**src/rtl/p4_mem_access.sv**
```systemverilog
// P4 memory-access stage: issues loads/stores on a req/gnt + rvalid data bus, aligns load data, registers P4->P5.
// Optional `MEM_MISALIGN_TRAP_EN: misaligned H/W accesses trap with o_bus_err instead of touching the bus.

package p4_mem_access_pkg;

    typedef struct packed {
        logic reg_write;
        logic mem_to_reg;
        logic mem_read;
        logic mem_write;
    } ctrl_t;

    typedef struct packed {
        logic [31:0] pc_next;
        logic [31:0] reg_rd_data2;
        ctrl_t       ctrl;
        logic [31:0] alu_out;
        logic [31:0] insn;
    } p3p4_t;

    typedef struct packed {
        logic [31:0] pc_next;
        ctrl_t       ctrl;
        logic [31:0] alu_out;
        logic [31:0] mem_rdata;
        logic [31:0] insn;
    } p4p5_t;

    localparam p4p5_t P4P5_BUBBLE = '{
        pc_next:   32'h0,
        ctrl:      '0,
        alu_out:   32'h0,
        mem_rdata: 32'h0,
        insn:      32'h0000_0013
    };

endpackage

module p4_mem_access
    import p4_mem_access_pkg::*;
#(
    parameter int unsigned DBUS_TIMEOUT = 255
) (
    input  logic        i_clk,
    input  logic        i_rst_n,
    input  p3p4_t       i_p3p4,
    output p4p5_t       o_p4p5,
    output logic        o_stall,
    output logic        o_dbus_req,
    output logic        o_dbus_we,
    output logic [31:0] o_dbus_addr,
    output logic [31:0] o_dbus_wdata,
    output logic [3:0]  o_dbus_wstrb,
    input  logic        i_dbus_gnt,
    input  logic        i_dbus_rvalid,
    input  logic [31:0] i_dbus_rdata,
    output logic        o_bus_err
);

    localparam int CNT_W = (DBUS_TIMEOUT < 2) ? 1 : $clog2(DBUS_TIMEOUT + 1);

    typedef enum logic [1:0] {
        ST_IDLE = 2'd0,
        ST_REQ  = 2'd1,
        ST_WAIT = 2'd2
    } state_t;

    state_t             state_q, state_d;
    logic [CNT_W-1:0]   cnt_q, cnt_d;
    p4p5_t              p4p5_q, p4p5_d;

    logic        mem_op, is_store, misalign, timeout;
    logic        req, complete, abort, capture_rdata, stall;
    logic [1:0]  a_lo;
    logic [2:0]  funct3;
    logic [31:0] load_data, store_data;
    logic [3:0]  store_strb;

    assign mem_op   = i_p3p4.ctrl.mem_read | i_p3p4.ctrl.mem_write;
    assign is_store = i_p3p4.ctrl.mem_write;
    assign a_lo     = i_p3p4.alu_out[1:0];
    assign funct3   = i_p3p4.insn[14:12];
    assign timeout  = (cnt_q == CNT_W'(DBUS_TIMEOUT));

`ifdef MEM_MISALIGN_TRAP_EN
    assign misalign = mem_op & (((funct3[1:0] == 2'b01) & a_lo[0]) |
                                ((funct3[1:0] == 2'b10) & (a_lo != 2'b00)));
`else
    assign misalign = 1'b0;
`endif

    // Size comes from funct3[1:0]; bit 2 only selects zero-extension for loads.
    always_comb begin
        store_strb = 4'hF;
        store_data = i_p3p4.reg_rd_data2;
        unique case (funct3[1:0])
            2'b00: begin
                store_strb = 4'b0001 << a_lo;
                store_data = {4{i_p3p4.reg_rd_data2[7:0]}};
            end
            2'b01: begin
                store_strb = 4'b0011 << {a_lo[1], 1'b0};
                store_data = {2{i_p3p4.reg_rd_data2[15:0]}};
            end
            default: ;
        endcase
    end

    always_comb begin
        logic [31:0] b_lane, h_lane;
        b_lane = i_dbus_rdata >> {a_lo, 3'b000};
        h_lane = i_dbus_rdata >> {a_lo[1], 4'b0000};
        unique case (funct3)
            3'b000:  load_data = {{24{b_lane[7]}}, b_lane[7:0]};
            3'b001:  load_data = {{16{h_lane[15]}}, h_lane[15:0]};
            3'b100:  load_data = {24'h0, b_lane[7:0]};
            3'b101:  load_data = {16'h0, h_lane[15:0]};
            default: load_data = i_dbus_rdata;
        endcase
    end

    // The IDLE cycle that sees a mem op already drives req, so it counts as the first request cycle.
    always_comb begin
        // NOTE: every comb output gets a default first so no path leaves it unassigned (no latches).
        state_d       = state_q;
        cnt_d         = cnt_q + CNT_W'(1);
        req           = 1'b0;
        complete      = 1'b0;
        abort         = 1'b0;
        capture_rdata = 1'b0;
        unique case (state_q)
            ST_IDLE: begin
                cnt_d = CNT_W'(1);
                if (mem_op) begin
                    if (misalign) begin
                        complete = 1'b1;
                        abort    = 1'b1;
                    end else begin
                        req = 1'b1;
                        if (!i_dbus_gnt)    state_d = ST_REQ;
                        else if (is_store)  complete = 1'b1;
                        else                state_d = ST_WAIT;
                    end
                end
            end
            ST_REQ: begin
                if (timeout) begin
                    complete = 1'b1;
                    abort    = 1'b1;
                    state_d  = ST_IDLE;
                end else begin
                    req = 1'b1;
                    if (i_dbus_gnt) begin
                        if (is_store) begin
                            complete = 1'b1;
                            state_d  = ST_IDLE;
                        end else begin
                            state_d  = ST_WAIT;
                        end
                    end
                end
            end
            ST_WAIT: begin
                if (timeout) begin
                    complete = 1'b1;
                    abort    = 1'b1;
                    state_d  = ST_IDLE;
                end else if (i_dbus_rvalid) begin
                    complete      = 1'b1;
                    capture_rdata = 1'b1;
                    state_d       = ST_IDLE;
                end
            end
            default: state_d = ST_IDLE;
        endcase
    end

    assign stall = (mem_op | (state_q != ST_IDLE)) & ~complete;

    always_comb begin
        p4p5_d = P4P5_BUBBLE;
        if (!stall) begin
            p4p5_d.pc_next   = i_p3p4.pc_next;
            p4p5_d.ctrl      = i_p3p4.ctrl;
            p4p5_d.alu_out   = i_p3p4.alu_out;
            p4p5_d.insn      = i_p3p4.insn;
            p4p5_d.mem_rdata = capture_rdata ? load_data : 32'h0;
        end
    end

    // NOTE: bus-facing outputs are gated by i_rst_n so a reset abandons an access without waiting for a clock edge.
    assign o_dbus_req   = i_rst_n & req;
    assign o_dbus_we    = o_dbus_req & is_store;
    assign o_dbus_addr  = o_dbus_req ? {i_p3p4.alu_out[31:2], 2'b00} : 32'h0;
    assign o_dbus_wdata = o_dbus_we ? store_data : 32'h0;
    assign o_dbus_wstrb = o_dbus_we ? store_strb : 4'h0;
    assign o_stall      = i_rst_n & stall;
    assign o_bus_err    = i_rst_n & abort;
    assign o_p4p5       = p4p5_q;

    // NOTE: sequential state uses non-blocking assignments only.
    always_ff @(posedge i_clk or negedge i_rst_n) begin
        if (!i_rst_n) begin
            state_q <= ST_IDLE;
            cnt_q   <= '0;
            p4p5_q  <= P4P5_BUBBLE;
        end else begin
            state_q <= state_d;
            cnt_q   <= cnt_d;
            p4p5_q  <= p4p5_d;
        end
    end

endmodule
```
**config.mk**
```make
export PLATFORM = asap7
export DESIGN_NAME = p4_mem_access
export DESIGN_NICKNAME = d
export VERILOG_FILES = /design/src/rtl/p4_mem_access.sv
export SDC_FILE = /design/constraint.sdc
export NUM_CORES = 1
export LEC_CHECK = 0
export ABC_AREA = 1
export BUFFER_PORTS_ARGS = -buffer_cell BUFx2_ASAP7_75t_R
export CORE_ASPECT_RATIO = 2
export CORE_MARGIN = 1.2
export CORE_UTILIZATION = 52
export CORNER = WC
export DETAILED_ROUTE_END_ITERATION = 10
export PLACE_DENSITY = 0.94
export SLEW_MARGIN = 20
export SYNTH_ARGS = -nofsm -noshare
export SYNTH_HDL_FRONTEND = slang
export SYNTH_SLANG_ARGS = --single-unit
```
**constraint.sdc**
```tcl
# times in ps, capacitances in fF
create_clock -name i_clk -period 1010 [get_ports i_clk]
set_input_delay 202 -clock i_clk [delete_from_list [all_inputs] [get_ports i_clk]]
set_output_delay 202 -clock i_clk [all_outputs]
set_load 5 [all_outputs]
```
==> impl_metrics.toml, run 1 <==
[drt]
viasPerCell = 5.874
wl_um = 2956
post_drt_wl_per_cell_um = 1.937
m3WireLength_um = 1406
drt_iter0_markers = 166
wl_m2_um = 897
vias = 8964
drc = 0
drt_pass1_iterations = 4
antenna_left = 0
wl_m4_um = 467

[placement]
io_buffers = 369
placed_area_um2 = 145.5
hpwl_um = 2400
gp_congestion = 0.6150

[synth]
synth_compound_area_share_pct = 20.14
synth.distinct_cells = 28
synth_warnings = 1
postSynthCellCount = 861
avgSynthCellArea_um2 = 0.1293
synthAdderAreaFrac_pct = 0
synth-xor-area-share_pct = 0
synth_seq_cells = 142
syn_area_um2 = 111.4
seq_area_frac_synth_pct = 48.34
synth_comb_area_leader = "compound AO/OA/AOI/OAI gates"
synthSimpleGateAreaFrac_pct = 16.51

[pwr]
p_switching_mw = 0.2356
combPwrFrac_pct = 48.1
internal_power_mw = 0.2950
p_clk_share_pct = 22.5
leakage_nw = 1624
ir_drop_uv = 1967
p_per_area_nw_per_um2 = 3502
netSwitchingFraction_pct = 44.27
p_seq_share_pct = 29.4

[global_routing]
grt_pass1_vias = 8593
grtUsageTotal_pct = 11.87
grt_pass1_wl_um = 4473
grt_max_degree = 94
overflow = 0

[timing]
finalSetupTns_ps = 0
worstMarginPinSlew_ps = 248.1
finalHoldViolCount = 0
min_period_over_period_pct = 88.18
skew_ps = 9.464
fmax_mhz = 1123
max_slew_margin_pct = 22.46
drv_slew = 0
rsz0062_at_grt = "false"
setup_viol = 0
timing.final.crit_period_ps = 890.6

[critical_path]
cp-start-kind = "register"
path_max_fanout = 21
slowest_stage = "DFFASRHQNx1"
required_ps = 808
critPathArrivalTime_ps = 689
critPathKind = "reg2out"
cp-end-kind = "output pin"
path_common_cell = "NAND2x2"
max_stage_delay_ps = 121
path_cells = "NAND2x2 -> INVx2 -> NAND2x1 -> AOI21x1 -> NAND2x2 -> BUFx3 -> NOR2x1 -> BUFx2"

[clocking]
holdBufCountCts = 0
cts_sinks = 142
clock_latency_ps = 124
clockBufferDepth = 2
clk_pin_slew_ps = 25
cts_root_buffer = "BUFx4"
post-cts-setup-buffers = 0
htreeDepth = 4
ctsResizeCount = 0
cts_made_buffers = 17
cts_tree = "done"

[final_layout]
layout-drive-gt1-share_pct = 38.28
layout_common_cells = "BUFx2 (370), INVx1 (274), DFFASRHQNx1 (142), TIEHIx1 (142), AOI21x1 (132)"
finish.instance_area_um2 = 152.0
nFillCells = 1003
diodes = 0
num-nets-final = 1529
final_common_cell = "BUFx2"
syn_to_final_growth_pct = 36.46

[floorplanning]
ioPinCount = 372
fp.dieH_um = 23.09
num_rows = 76
die-area_um2 = 294.4
initial_core_util_pct = 52.89
core-area_um2 = 210.5
die_w_um = 12.75

[hold_path]
hold_class = "in2async"

[flow_run]
maxCapViolCount = 0

[status]
status = "finished, final reports clean"
-- power groups by stage --
stage | combinational [mW] | clock (mW) | sequential (mW)
final | 0.256 | 0.120 | 0.156
after global routing | 0.267 | 0.125 | 0.158
after CTS | 0.254 | 0.121 | 0.157
after detailed placement | 0.254 | 0 | 0.159
after global placement | 0.250 | 0 | 0.158
after floorplan | 0.189 | 0 | 0.157
-- final cells by class --
cell class	count	area, µm²	share of cell area [%]
clock buffers	21	3.893	2.562
clock inverters	11	1.021	0.6716
inverters	279	12.38	8.145
multi-input cells	396	40.81	26.85
flip-flops and latches	142	53.83	35.42
well taps	152	4.432	2.917
tie cells	144	6.299	4.145
repair buffers	381	29.31	19.28
-- flip-flops by register name (all words and copies together), names as in the netlist --
signal	flops
o_p4p5	132
state_q	2
cnt_q	8
-- Yosys cell counts --
cell	number	area share [%]
INVx1	274	11
DFFASRHQNx1	142	48
AOI21x1	132	14
NAND2x1	64	5.0
NOR2x1	50	3.9
AND2x2	45	3.5
BUFx2	28	1.8
OA21x2	28	2.6
OR3x1	17	1.3
AO21x1	11	0.86
BUFx6f	9	1.2
OA211x2	9	0.94
OA22x2	9	1.2
NOR2x2	8	1.0
AND3x1	6	0.47
OAI21x1	6	0.63
INVx2	4	0.21
NAND2x2	4	0.52
BUFx12f	3	0.71
OR2x2	3	0.24
AND2x4	2	0.26
BUFx3	1	0.079
BUFx4f	1	0.10
INVx3	1	0.065
NOR3x1	1	0.14
OAI22x1	1	0.13
TIEHIx1	1	0.039
TIELOx1	1	0.039
-- stage by stage --
step                      setup slack (ps)  hold WS, ps  power [mW]  util (%)  cells
after global routing                 96.20        77.98      0.5496     72.18   1526
after CTS                            124.4        85.88      0.5312     71.46   1522
final                                119.4        85.99      0.5323     72.18   1526
after floorplan                      347.7        84.28      0.3463         -   1003
after global placement               199.9        87.01      0.4077     69.02   1488
after detailed placement             183.5        91.69      0.4125     69.13   1490
-- worst max-delay path: cells and delay by family (launching register included) --
| kind | cells | cell delay (ps) |
|---|---|---|
| AOI/OAI and AO/OA | 1 | 28 |
| DFF | 1 | 121 |
| and+or+nand+nor | 4 | 204 |
| buffers and inverters | 3 | 195 |
-- kinds of logic after synthesis --
logic type | Yosys count
buffers and inverters | 321
and+or+nand+nor | 200
AOI/OAI and AO/OA | 196
DFF | 142
other | 2
-- final timing paths --
check	from	endpoint	slack, ps	cells past startpoint
min	i_rst_n	o_p4p5[6]	86	1
max reg2reg	cnt_q[0]	o_p4p5[82]	416	7
max	state_q[1]	o_dbus_wdata[30]	119	8
min in group i_clk	cnt_q[6]	cnt_q[6]	93	1
min reg2reg	cnt_q[6]	cnt_q[6]	93	1
max in group asynchronous	i_rst_n	o_p4p5[50]	706	4
-- per-layer routing --
layer	track usage (%)	vias to the layer above	share of wire, %
M4	5.383	173	16
M7	0	-	0
M5	4.777	0	6.2
M6	0	0	0
M2	24.70	4620	30
M3	23.72	805	48
M1	-	3366	-
(Power assumes the default switching activity.)
==> run 2: changes to the inputs <==
--- a/config.mk
+++ b/config.mk
@@ -12,7 +12,7 @@
 export CORE_UTILIZATION = 52
 export CORNER = WC
 export DETAILED_ROUTE_END_ITERATION = 10
-export PLACE_DENSITY = 0.94
+export PLACE_DENSITY = 0.85
 export SLEW_MARGIN = 20
 export SYNTH_ARGS = -nofsm -noshare
 export SYNTH_HDL_FRONTEND = slang
==> run 2 against run 1 <==
Clock-buffer cell count grew 2. Cell area grew 0.42%. Final cell count grew 0.20%. Sequential share of layout area shrank 0.15 points. Highest routed layer unchanged. Clock skew shrank 1.1 ps.
==> impl_metrics.toml, run 2 (synthesis gave the netlist of run 1 again) <==
[status]
status = "finished, final reports clean"

[final_layout]
final_common_cell = "BUFx2"
diodes = 0
final_core_util_pct = 72.49
syn_to_final_growth_pct = 37.04
largest_reg_flops = 132
num-nets-final = 1532
finish.instance_area_um2 = 152.6
layout-drive-gt1-share_pct = 38.42
layout_common_cells = "BUFx2 (371), INVx1 (274), DFFASRHQNx1 (142), TIEHIx1 (142), AOI21x1 (132)"

[timing]
skew_ps = 8.406
setup_viol = 0
finalSetupTns_ps = 0
worstMarginPinSlew_ps = 234.7
fmax_mhz = 1222
rsz0062_at_grt = "false"
max_slew_margin_pct = 26.65
timing.final.crit_period_ps = 818.4
drv_slew = 0
min_period_over_period_pct = 81.03
finalHoldViolCount = 0

[pwr]
internal_power_mw = 0.3044
p_switching_mw = 0.2335
power_mw = 0.5395
netSwitchingFraction_pct = 43.28
p_per_area_nw_per_um2 = 3535
ir_drop_uv = 1860
p_seq_share_pct = 28.9
p_clk_share_pct = 23.6
leakage_nw = 1634
combPwrFrac_pct = 47.4

[floorplanning]
core-area_um2 = 210.5
die-area_um2 = 294.4
initial_core_util_pct = 52.89
fp.dieH_um = 23.09
num_rows = 76
ioPinCount = 372
die_w_um = 12.75

[clocking]
cts_made_buffers = 17
holdBufCountCts = 0
ctsResizeCount = 0
clockBufferDepth = 2
htreeDepth = 4
cts_tree = "done"
clock_latency_ps = 123
cts_root_buffer = "BUFx4"
post-cts-setup-buffers = 0
cts_sinks = 142
clk_pin_slew_ps = 24

[placement]
gp_congestion = 0.5903
io_buffers = 369
hpwl_um = 2255
placed_area_um2 = 145.3

[critical_path]
critPathKind = "reg2out"
cp_top_family = "buffers and inverters"
path_common_cell = "NAND2x2"
critPathArrivalTime_ps = 616
worstReg2RegStart = "state_q[0]"
cp-end-kind = "output pin"
slowest_stage = "DFFASRHQNx1"
r2r_end = "o_p4p5[17]"
path_cells = "NAND2x2 -> INVx2 -> NAND2x1 -> AOI21x1 -> NAND2x2 -> BUFx5 -> NOR2x1 -> BUFx2"
cp-start-kind = "register"
max_stage_delay_ps = 122
path_max_fanout = 36
r2r_cells = 8
crit_buf_inv = 3
required_ps = 808
r2r_setup_slack_ps = 420

[drt]
drt_iter0_markers = 125
drt_pass1_iterations = 4
post_drt_wl_per_cell_um = 1.828
drc = 0
vias = 8747
antenna_left = 0
wl_um = 2795
viasPerCell = 5.721

[hold_path]
whs_endpoint = "cnt_q[7]"
hold_class = "reg2reg"
worstHoldStart = "cnt_q[7]"
min_path_cells = 1

[global_routing]
overflow = 0
grt_pass1_wl_um = 4305
grt_pass1_vias = 8411
grt_max_degree = 71
grtUsageTotal_pct = 11.39

[flow_run]
maxCapViolCount = 0
==> run 2: cell type report <==
cell class / count / area, µm²
Inverter: 279 / 12.38
Clock buffer: 23 / 4.432
Tap cell: 152 / 4.432
Tie cell: 144 / 6.299
Timing Repair Buffer: 384 / 29.36
Sequential cell: 142 / 53.83
Fill cell: 1080 / 57.93
Multi-Input combinational cell: 396 / 40.81
Clock inverter: 9 / 1.064
==> run 2: power groups by stage <==
stage	sequential, mW	clock (mW)	combinational (mW)
6_report	0.156	0.127	0.256
5_1_grt	0.158	0.133	0.267
4_1_cts	0.156	0.129	0.253
3_5_place_dp	0.159	0	0.252
3_3_place_gp	0.158	0	0.250
2_1_floorplan	0.157	0	0.189
==> run 2: worst max path at each step <==
stage,from,endpoint,slack [ps],cells after the start
3_3_place_gp,i_rst_n,o_dbus_wstrb[2],217,6
2_1_floorplan,i_p3p4[13],o_dbus_wdata[30],348,6
4_1_cts,state_q[1],o_dbus_wdata[19],196,8
6_report,state_q[1],o_dbus_wdata[28],192,8
5_1_grt,state_q[1],o_dbus_wdata[25],163,8
3_5_place_dp,i_rst_n,o_dbus_wstrb[2],209,6
==> run 2: layer usage <==
layer / wire (µm) / global-route usage, % / vias up
M2: 922 / 25.57 / 4503
M4: 435 / 5.276 / 166
M3: 1274 / 21.53 / 706
M5: 162 / 4.131 / 0
M1: - / - / 3372
M7: 0 / 0 / -
M6: 0 / 0 / 0
==> run 2: stage by stage <==
step / cells / hold WS, ps / setup slack (ps)
floorplan: 1003 / 84.28 / 347.7
global placement: 1489 / 86.38 / 217.3
detailed placement: 1489 / 88.23 / 208.5
CTS: 1521 / 88.02 / 195.8
global route: 1529 / 88.28 / 162.8
finish: 1529 / 87.13 / 191.6
==> run 2: worst reg2reg max path: cells and delay by family, from the launching register on <==
family | cells | stage delay [ps]
buffers and inverters | 3 | 263
DFF | 1 | 111
AOI/OAI and AO/OA | 3 | 120
and+or+nand+nor | 2 | 57
==> run 3: changes to the inputs <==
--- a/config.mk
+++ b/config.mk
@@ -9,10 +9,10 @@
 export BUFFER_PORTS_ARGS = -buffer_cell BUFx2_ASAP7_75t_R
 export CORE_ASPECT_RATIO = 2
 export CORE_MARGIN = 1.2
-export CORE_UTILIZATION = 52
+export CORE_UTILIZATION = 50
 export CORNER = WC
 export DETAILED_ROUTE_END_ITERATION = 10
-export PLACE_DENSITY = 0.85
+export PLACE_DENSITY = 0.83
 export SLEW_MARGIN = 20
 export SYNTH_ARGS = -nofsm -noshare
 export SYNTH_HDL_FRONTEND = slang
==> constraint.sdc (replaced) <==
# times in ps, capacitances in fF
create_clock -name i_clk -period 850 [get_ports i_clk]
set_input_delay 170 -clock i_clk [delete_from_list [all_inputs] [get_ports i_clk]]
set_output_delay 170 -clock i_clk [all_outputs]
set_load 5 [all_outputs]
==> run 3 against run 2 <==
Clock-buffer cell count stayed put. Wire length is 5.6% higher. Worst hold slack worse by 51 ps. Via count is 0.86% lower. Die area is 3.4% higher. Cell area is 0.66% lower. Largest cell class unchanged.
==> impl_metrics.toml, run 3 (synthesis gave the netlist of run 1 again) <==
[pwr]
p_switching_mw = 0.2755
p_clk_share_pct = 23.1
ir_drop_uv = 2873
combPwrFrac_pct = 47.6
power_mw = 0.6327
p_seq_share_pct = 29.3
internal_power_mw = 0.3556
netSwitchingFraction_pct = 43.54
leakage_nw = 1614
p_per_area_nw_per_um2 = 4174

[floorplanning]
die_w_um = 12.95
die-area_um2 = 304.4
num_rows = 77
core-area_um2 = 217.8
ioPinCount = 372
initial_core_util_pct = 51.13
fp.dieH_um = 23.50

[placement]
hpwl_um = 2440
gp_congestion = 0.5913
placed_area_um2 = 146.2
io_buffers = 369
placed_cells = 1497

[timing]
worstMarginPinSlew_ps = 230.4
rsz0062_at_grt = "false"
finalSetupTns_ps = 0
timing.final.crit_period_ps = 805.1
setup_viol = 0
skew_ps = 8.269
finalHoldViolCount = 0
holdWs_ps = 35.92
fmax_mhz = 1242
min_period_over_period_pct = 94.72
max_slew_margin_pct = 28.00
drv_slew = 0

[global_routing]
grt_pass1_vias = 8502
grt_pass1_wl_um = 4532
grt_max_degree = 77
overflow = 0
grtUsageTotal_pct = 11.83

[clocking]
cts_sinks = 142
holdBufCountCts = 0
htreeDepth = 4
clk_pin_slew_ps = 23
ctsResizeCount = 0
post-cts-setup-buffers = 0
clockBufferDepth = 2
clock_latency_ps = 125
cts_root_buffer = "BUFx4"
cts_tree = "done"
cts_made_buffers = 17

[drt]
m3WireLength_um = 1512
viasPerCell = 5.668
vias = 8672
wl_um = 2951
wl_m4_um = 417
drc = 0
drt_iter0_markers = 107
wl_m2_um = 838
post_drt_wl_per_cell_um = 1.929
drt_pass1_iterations = 3
antenna_left = 0

[critical_path]
path_common_cell = "NAND2x2"
path_max_fanout = 17
path_cells = "NAND2x2 -> INVx2 -> NAND2x1 -> AOI21x1 -> NAND2x2 -> BUFx6f -> NOR2x1 -> BUFx2"
timing.critical_path.to = "o_dbus_wdata[30]"
slowest_stage = "DFFASRHQNx1"
critPathArrivalTime_ps = 635
startpoint = "state_q[1]"
cp-end-kind = "output pin"
r2r_cells = 7
required_ps = 680
r2r_setup_slack_ps = 299
cp-start-kind = "register"
max_stage_delay_ps = 120
worstReg2RegStart = "cnt_q[4]"
r2r_end = "o_p4p5[5]"
critPathKind = "reg2out"

[final_layout]
layout_common_cells = "BUFx2 (372), INVx1 (274), DFFASRHQNx1 (142), TIEHIx1 (142), AOI21x1 (132)"
num-nets-final = 1532
syn_to_final_growth_pct = 36.14
largest_reg_flops = 132
finish.instance_area_um2 = 151.6
nFillCells = 1143
final_common_cell = "BUFx2"
layout-drive-gt1-share_pct = 38.37
final-instance-count-excl-fill = 1530
diodes = 0

[hold_path]
hold_class = "in2async"

[status]
status = "finished, final reports clean"

[flow_run]
maxCapViolCount = 0
## run 3: changes by cell type in the layout (fill, tap and decap cells not counted), sizes merged
cell | previous run | this run
CKINVDC | 1 | 0
## run 3: how the worst min path moves through the flow
stage / to / slack [ps] / cells after the start
3_5_place_dp: cnt_q[7] / 88 / 1
3_3_place_gp: cnt_q[7] / 87 / 1
6_report: o_p4p5[122] / 36 / 1
2_1_floorplan: cnt_q[7] / 84 / 1
5_1_grt: o_p4p5[122] / 27 / 1
4_1_cts: o_p4p5[122] / 33 / 1
## run 3: metal layers
metal / vias to the layer above / track usage (%) / part of all wire [%]
M7: - / 0 / 0
M6: 2 / 0 / 0
M2: 4479 / 21.54 / 28
M4: 178 / 6.095 / 14
M3: 640 / 25.30 / 51
M5: 2 / 4.918 / 6.2
M1: 3371 / - / -
## run 3: per-stage QoR
step	worst slack [ps]	util, %
floorplan	251.7	-
global placement	146.3	66.98
detailed placement	137.9	67.11
CTS	40.42	69.42
global route	18.33	69.61
finish	44.91	69.61
## run 3: critical path, delay by kind of cell, from the launching register on
kind	cells	cell delay [ps]
AND/OR/NAND/NOR	4	199
flip-flops	1	120
buffers and inverters	3	156
AO/OA/AOI/OAI	1	28
## run 3: layout make-up
class | instances | area (µm²) | share of cell area [%]
Sequential cell | 142 | 53.83 | 35.51
Multi-Input combinational cell | 396 | 40.81 | 26.92
Timing Repair Buffer | 384 | 28.77 | 18.97
Inverter | 279 | 12.38 | 8.165
Tie cell | 144 | 6.299 | 4.155
Tap cell | 154 | 4.491 | 2.962
Clock buffer | 23 | 4.374 | 2.885
Clock inverter | 8 | 0.6561 | 0.4328
## run 3: power by group through the flow
| stage | sequential, mW | clock [mW] | combinational [mW] |
|---|---|---|---|
| after global routing | 0.187 | 0.153 | 0.315 |
| after floorplan | 0.187 | 0 | 0.225 |
| after CTS | 0.186 | 0.147 | 0.302 |
| after global placement | 0.187 | 0 | 0.299 |
| after detailed placement | 0.188 | 0 | 0.302 |
| final | 0.185 | 0.146 | 0.301 |
